===== src/rtl/norm_pkg.sv =====
// rtl/norm_pkg.sv - shared state type and width helper for the leading-zero normalizer
package norm_pkg;

    typedef enum logic [1:0] {
        IDLE  = 2'd0,
        SHIFT = 2'd1,
        DONE  = 2'd2
    } state_t;

    function automatic int clog2(input int value);
        int result;
        int v;
        result = 0;
        v = value - 1;
        while (v > 0) begin
            result = result + 1;
            v = v >> 1;
        end
        return result;
    endfunction

endpackage


===== src/rtl/seq_normalizer.sv =====
// rtl/seq_normalizer.sv - one-bit-per-cycle leading-zero normalizer with valid/ready on both sides
module seq_normalizer
    import norm_pkg::*;
#(
    parameter  int WIDTH = 8,
    localparam int CNT_W = clog2(WIDTH)
) (
    input  logic             clk,
    input  logic             rst_n,
    input  logic             in_valid,
    output logic             in_ready,
    input  logic [WIDTH-1:0] in_data,
    output logic             out_valid,
    input  logic             out_ready,
    output logic [WIDTH-1:0] out_data,
    output logic [CNT_W-1:0] out_shamt,
    output logic             out_zero
);

    state_t           state;
    state_t           state_next;
    logic [WIDTH-1:0] sreg;
    logic [CNT_W-1:0] cnt;
    logic             accept;

    // in_ready is the only combinational output so it drops with rst_n immediately
    assign in_ready = rst_n && (state == IDLE);
    assign accept   = in_valid && in_ready;

    always_ff @(posedge clk or negedge rst_n) begin
        if (!rst_n) begin
            state <= IDLE;
        end else begin
            state <= state_next;
        end
    end

    always_comb begin
        state_next = state;
        case (state)
            IDLE: begin
                if (accept) begin
                    state_next = (in_data == '0) ? DONE : SHIFT;
                end
            end
            SHIFT: begin
                if (sreg[WIDTH-1]) begin
                    state_next = DONE;
                end
            end
            DONE: begin
                if (out_ready) begin
                    state_next = IDLE;
                end
            end
            default: state_next = IDLE;
        endcase
    end

    always_ff @(posedge clk or negedge rst_n) begin
        if (!rst_n) begin
            sreg      <= '0;
            cnt       <= '0;
            out_valid <= 1'b0;
            out_data  <= '0;
            out_shamt <= '0;
            out_zero  <= 1'b0;
        end else begin
            case (state)
                IDLE: begin
                    if (accept) begin
                        sreg <= in_data;
                        cnt  <= '0;
                        // all-zero input has no leading one; report it straight away
                        if (in_data == '0) begin
                            out_valid <= 1'b1;
                            out_data  <= '0;
                            out_shamt <= '0;
                            out_zero  <= 1'b1;
                        end
                    end
                end
                SHIFT: begin
                    if (sreg[WIDTH-1]) begin
                        out_valid <= 1'b1;
                        out_data  <= sreg;
                        out_shamt <= cnt;
                        out_zero  <= 1'b0;
                    end else begin
                        sreg <= sreg << 1;
                        cnt  <= cnt + CNT_W'(1);
                    end
                end
                DONE: begin
                    if (out_ready) begin
                        out_valid <= 1'b0;
                    end
                end
                default: begin
                    out_valid <= 1'b0;
                end
            endcase
        end
    end

    // a zero word in SHIFT would never find its leading one
    sreg_nonzero_in_shift: assert property (@(posedge clk) disable iff (!rst_n)
        (state == SHIFT) |-> (sreg != '0));

endmodule


===== config.mk =====
export PLATFORM = ihp-sg13g2
export DESIGN_NAME = seq_normalizer
export DESIGN_NICKNAME = d
export VERILOG_FILES = /design/src/rtl/norm_pkg.sv /design/src/rtl/seq_normalizer.sv
export SDC_FILE = /design/constraint.sdc
export NUM_CORES = 1
export LEC_CHECK = 0
export BUFFER_PORTS_ARGS = -buffer_cell sg13g2_buf_4
export CAP_MARGIN = 10
export CORE_UTILIZATION = 48
export DETAILED_ROUTE_END_ITERATION = 10
export PLACE_DENSITY = 0.73
export RECOVER_POWER = 50
export SLEW_MARGIN = 20
export SYNTH_ARGS = -nofsm -noshare
export SYNTH_HDL_FRONTEND = slang
export SYNTH_SLANG_ARGS = --single-unit

===== constraint.sdc =====
create_clock -name clk -period 1 [get_ports clk]
set_input_delay 0.15 -clock clk [delete_from_list [all_inputs] [get_ports clk]]
set_output_delay 0.15 -clock clk [all_outputs]
set_load 0.005 [all_outputs]

==> results of run 1 <==
==> final timing paths <==
check	slack, ns	startpoint	to	depth (start not counted)
min reg2reg	0.29	out_zero	out_zero	2
max reg2reg	0.08	state[1]	out_shamt[1]	5
min	0.14	in_data[0]	sreg[0]	3
min in group asynchronous	0.35	rst_n	sreg[2]	2
max in group asynchronous	0.34	rst_n	out_shamt[2]	3
max	0.08	state[1]	in_ready	4
==> power breakdown <==
group | internal [mW] | switching (mW)
clock network | 0.107 | 0.207
registers | 1.92 | 0.183
logic | 0.494 | 0.400
==> layout make-up <==
type	instances	area (um2)	area share
multi-input combinational	80	802.0	0.2943
sequential	26	1277	0.4687
timing repair buffer	51	557.0	0.2044
clock inverter	2	10.89	0.003995
clock buffer	5	45.36	0.01664
inverter	6	32.66	0.01198
==> placed cells by master (no fill, tap or decap) <==
| cell | Yosys | routed |
|---|---|---|
| a21o_1 | 12 | 12 |
| a21oi_1 | 2 | 2 |
| a22oi_1 | 12 | 12 |
| and2_1 | 14 | 14 |
| buf_1 | 4 | 23 |
| buf_2 | 1 | 8 |
| buf_4 | 2 | 19 |
| dfrbpq_1 | 26 | 24 |
| dfrbpq_2 | 0 | 2 |
| dlygate4sd2_1 | 0 | 6 |
| inv_1 | 6 | 8 |
| mux2_1 | 1 | 1 |
| nand2_1 | 17 | 17 |
| nand3_1 | 4 | 4 |
| nand4_1 | 2 | 2 |
| nor2_1 | 4 | 3 |
| nor2_2 | 1 | 2 |
| nor2b_1 | 1 | 1 |
| nor4_2 | 2 | 2 |
| o21ai_1 | 6 | 6 |
| or2_1 | 1 | 1 |
| xor2_1 | 1 | 1 |
==> routing by layer <==
layer / global-route usage / vias to the layer above
Metal5: 0 / -
Metal3: 0.09078 / 19
Metal2: 0.1453 / 437
Metal1: - / 531
Metal4: 0.0009376 / 2
==> what timing repair did <==
item	CTS	global route
setup buffers	1	6
pin swaps	1	3
hold buffers	0	0
gates resized for setup	1	2
setup endpoints to repair	9	12
==> sequential cells by signal, summed over array words and instances, names as in the netlist <==
signal and cells:
out_data 8, sreg 8, cnt 3, out_shamt 3
state 2, out_valid 1, out_zero 1
==> stage by stage <==
stage / std cells / instance area (um2) / power, mW
2_1_floorplan: 119 / 2172 / 2.557
4_1_cts: 164 / 2684 / 3.301
6_report: 170 / 2725 / 3.316
5_1_grt: 170 / 2725 / 3.510
3_5_place_dp: 156 / 2618 / 3.002
3_3_place_gp: 156 / 2618 / 2.962
==> logic make-up (layout without fill, tap and decap cells) <==
kind of cell / after synthesis / after routing / synth area share
flops: 26 / 26 / 0.5866
xor+xnor: 1 / 1 / 0.006685
simple gates: 46 / 46 / 0.1888
compound gates: 32 / 32 / 0.1636
buf+inv: 13 / 64 / 0.04596
mux: 1 / 1 / 0.008356
==> worst max-delay path, stage by stage (launching register included) <==
cell      delay [ns]
dfrbpq_2        0.22
nor2_2          0.09
buf_1           0.09
and2_1          0.09
buf_4           0.09
==> results.cfg, run 1 <==
[place]
io_buffers = 25
post-place-ws_ns = -0.06831
hpwl_um = 3057
gp_congestion = 0.4752

[die]
die_w_um = 102.3
die-area_um2 = 10460
rows = 17
ios = 26
die_h_um = 102.3
tap_cells = 0
design.core.area_um2 = 4287
initial_core_util = 0.5066

[clock_network]
numCtsBuffers = 5
tritoncts = built
cts_buffer_depth = 2
htreeDepth = 2
clock-root-buffer = buf_2
insertion_delay_ns = 0.20
path_clk_slew_ns = 0.08
cts.sinks = 26

[grt]
grt_use_total = 0.05738
grt_pass1_wl_um = 6645
overflow = 0
antenna_found_initial = 0
grt_max_degree = 9
grt_pass1_vias = 1042

[worst_setup_path]
path_max_fanout = 5
crit_required_ns = 0.85
start_kind = register
cp.arrival_ns = 0.77
critPathKind = register to output port
end_kind = output port

[yosys]
synth_ff_type = dfrbpq_1
yosysTopAreaCellShare = 0.5866
yosysSeqAreaShare = 0.5866
yosys_warnings = 1
synth-seq-cells = 26
synth.most_common_cell = dfrbpq_1
syn_inst = 119
synth.avg_cell_area_um2 = 18.25
synth_common_cells = 26 x dfrbpq_1, 17 x nand2_1, 14 x and2_1, 12 x a21o_1, 12 x a22oi_1
yosysTopAreaCell = dfrbpq_1
synthTopCellsByArea = dfrbpq_1 59%, a21o_1 7.0%, a22oi_1 6.0%
netlist_area_um2 = 2172
synthDistinctLibCells = 20
synthesis.nets = 131

[routing]
wl_um = 3905
routedLengthmetal2_um = 2080
vias = 989
vias_per_cell = 5.818
top_layer_used = Metal5
drc = 0
wl_per_cell_um = 22.97
ant_nets = 0
drt_iter0_drc = 71
route.metal4.wl_um = 83
drt_pass1_iterations = 4
metal3WireLength_um = 1720

[sta]
drv_fanout = 0
fin_ws_ns = 0.08073
min_period_ns = 0.9193
drv_slew = 0
hold-worst-slack_ns = 0.1415
fmax_mhz = 1088
fin_tns_setup_ns = 0
setup_viol = 0
fin_skew_ns = 0.01576
rsz0062_at_grt = no
tightest_slew_ns = 0.2266
hold_viol = 0
max-slew-margin-rel = 0.9096
post-route-period-util = 0.9193

[finish]
fill_cells = 224
antenna_cells = 0
syn_to_final_growth_pct = 25.48
finish.utilization = 0.6356
drive_above_1_share = 0.1941
final_nets = 182

[pwr]
power.leakage_nw = 112.8
max-vdd-ir-drop_uv = 11760
power_density_nw_per_um2 = 1217

[status]
status = finished, final reports clean

[job]
maxCapViolCount = 0

[worst_hold_path]
min_path_type = input port to register
No activity file was read; power rests on OpenSTA's default activity.
==> inputs of run 2 (changes only) <==
- PLACE_DENSITY: 0.73 -> 0.84
==> results.cfg, run 2 (synthesis results as in run 1) <==
[die]
rows = 17
die_w_um = 102.3
die_h_um = 102.3
die-area_um2 = 10460
ios = 26
design.core.area_um2 = 4287
tap_cells = 0
initial_core_util = 0.5066

[clock_network]
clock-root-buffer = buf_2
tritoncts = built
path_clk_slew_ns = 0.08
hold_buffers = 0
numCtsBuffers = 5
cts.sinks = 26
htreeDepth = 2
insertion_delay_ns = 0.21
cts_buffer_depth = 2

[worst_setup_path]
reg2regPathDepth = 5
end_kind = output port
crit_chain = nor2_2 -> buf_2 -> and2_1 -> buf_4
r2r_slack_ns = 0.07
cp.arrival_ns = 0.79
reg2reg_to = out_data[1]
cp_top_family = flip-flops
critPathKind = register to output port
worstReg2RegStart = state[1]
path_max_fanout = 5
start_kind = register
cpPeakStageDelay_ns = 0.22
critical_path_buf_inv_count = 2
crit_required_ns = 0.85
critPathLaunch = state[1]
critPathSlowestCell = dfrbpq_2

[pwr]
switching_share = 0.2425
pwr-share-seq = 0.643
p_comb_frac = 0.259
power.leakage_nw = 115.4
fin_total_pwr_mw = 3.298
p_int_mw = 2.498
power_density_nw_per_um2 = 1233
max-vdd-ir-drop_uv = 38070
power_frac_clock = 0.097
p_switching_mw = 0.7995

[grt]
antenna_found_initial = 0
grt_pass1_vias = 1033
grt_max_degree = 9
grt_use_total = 0.05837
grt_pass1_wl_um = 6602
overflow = 0

[finish]
syn_to_final_growth_pct = 23.14
reg_top3 = out_data x8, sreg x8
mostFrequentLayoutCell = dfrbpq_1
final_cell_mix = 24 x dfrbpq_1, 19 x buf_4, 17 x nand2_1, 17 x buf_1, 14 x and2_1
final_nets = 175
antenna_cells = 0
drive_above_1_share = 0.1840

[sta]
fmax_mhz = 1064
setup_viol = 0
fin_skew_ns = 0.009721
max-slew-margin-rel = 0.9078
post-route-period-util = 0.9396
rsz0062_at_grt = no
hold-worst-slack_ns = 0.1405
min_period_ns = 0.9396
drv_fanout = 0
hold_viol = 0
fin_ws_ns = 0.06043
tightest_slew_ns = 0.2311
drv_slew = 0
fin_tns_setup_ns = 0

[routing]
drt_pass1_iterations = 4
drt_iter0_drc = 63
drc = 0
metal3WireLength_um = 1821
routedLengthmetal2_um = 2136
vias_per_cell = 6.221
wl_per_cell_um = 24.97
vias = 1014
ant_nets = 0
route.metal4.wl_um = 112
wl_um = 4070

[worst_hold_path]
worstHoldEndpoint = sreg[0]
hold_depth = 3
min_path_type = input port to register
hold_start = in_data[0]

[job]
maxCapViolCount = 0

[place]
post-place-ws_ns = -0.06018
io_buffers = 25
hpwl_um = 3253
gp_congestion = 0.4927

[status]
status = finished, final reports clean
-- run 2: cell count changes in the layout (fill, tap and decap cells not counted) --
cell,change
dlygate4sd2_1,+1
buf_1,-6
nor2_1,+1
nor2_2,-1
buf_2,-2
-- run 2: timing repair --
item	in CTS	in global routing
resized for setup	0	3
endpoints found under the setup margin	0	11
setup buffers	0	1
-- run 2: power groups by stage --
stage / combinational (mW) / sequential, mW / clock [mW]
after floorplan: 0.474 / 2.08 / 0
after global placement: 0.824 / 2.14 / 0
after detailed placement: 0.860 / 2.16 / 0
after CTS: 0.860 / 2.13 / 0.325
after global routing: 0.957 / 2.15 / 0.362
final: 0.855 / 2.12 / 0.321
-- run 2: layout make-up --
| cell class | instances | area, um2 |
|---|---|---|
| multi-input cells | 80 | 798.3 |
| clock buffers | 5 | 45.36 |
| inverters | 6 | 32.66 |
| clock inverters | 2 | 10.89 |
| fillers | 218 | 1613 |
| repair buffers | 44 | 509.8 |
| flip-flops and latches | 26 | 1277 |
-- run 2: layer usage --
layer | share of wire | track usage | vias to the layer above
Metal1 | - | - | 517
Metal2 | 0.52 | 0.1566 | 469
Metal3 | 0.45 | 0.08667 | 28
Metal4 | 0.028 | 0 | 0
Metal5 | 0 | 0 | -
-- run 2: worst register-to-register path: cells and delay by family (launching register included) --
| kind | cells | stage delay (ns) |
|---|---|---|
| and+or+nand+nor | 2 | 0.21 |
| buffers and inverters | 1 | 0.11 |
| AOI/OAI and AO/OA | 2 | 0.29 |
| DFF | 1 | 0.22 |
-- run 2: metrics by stage --
| stage | instances | util | cell area, um2 |
|---|---|---|---|
| final | 163 | 0.6238 | 2674 |
| after global routing | 163 | 0.6238 | 2674 |
| after CTS | 162 | 0.6225 | 2669 |
| after detailed placement | 155 | 0.6094 | 2613 |
| after global placement | 155 | 0.6094 | 2613 |
| after floorplan | 119 | - | 2172 |
-- run 2: worst max-delay path by stage --
stage,to,slack (ns),cells past startpoint
global placement,out_data[1],-0.03,6
detailed placement,out_data[1],-0.06,6
floorplan,out_data[0],0.03,5
global route,in_ready,0.01,4
finish,in_ready,0.06,4
CTS,in_ready,0.02,4
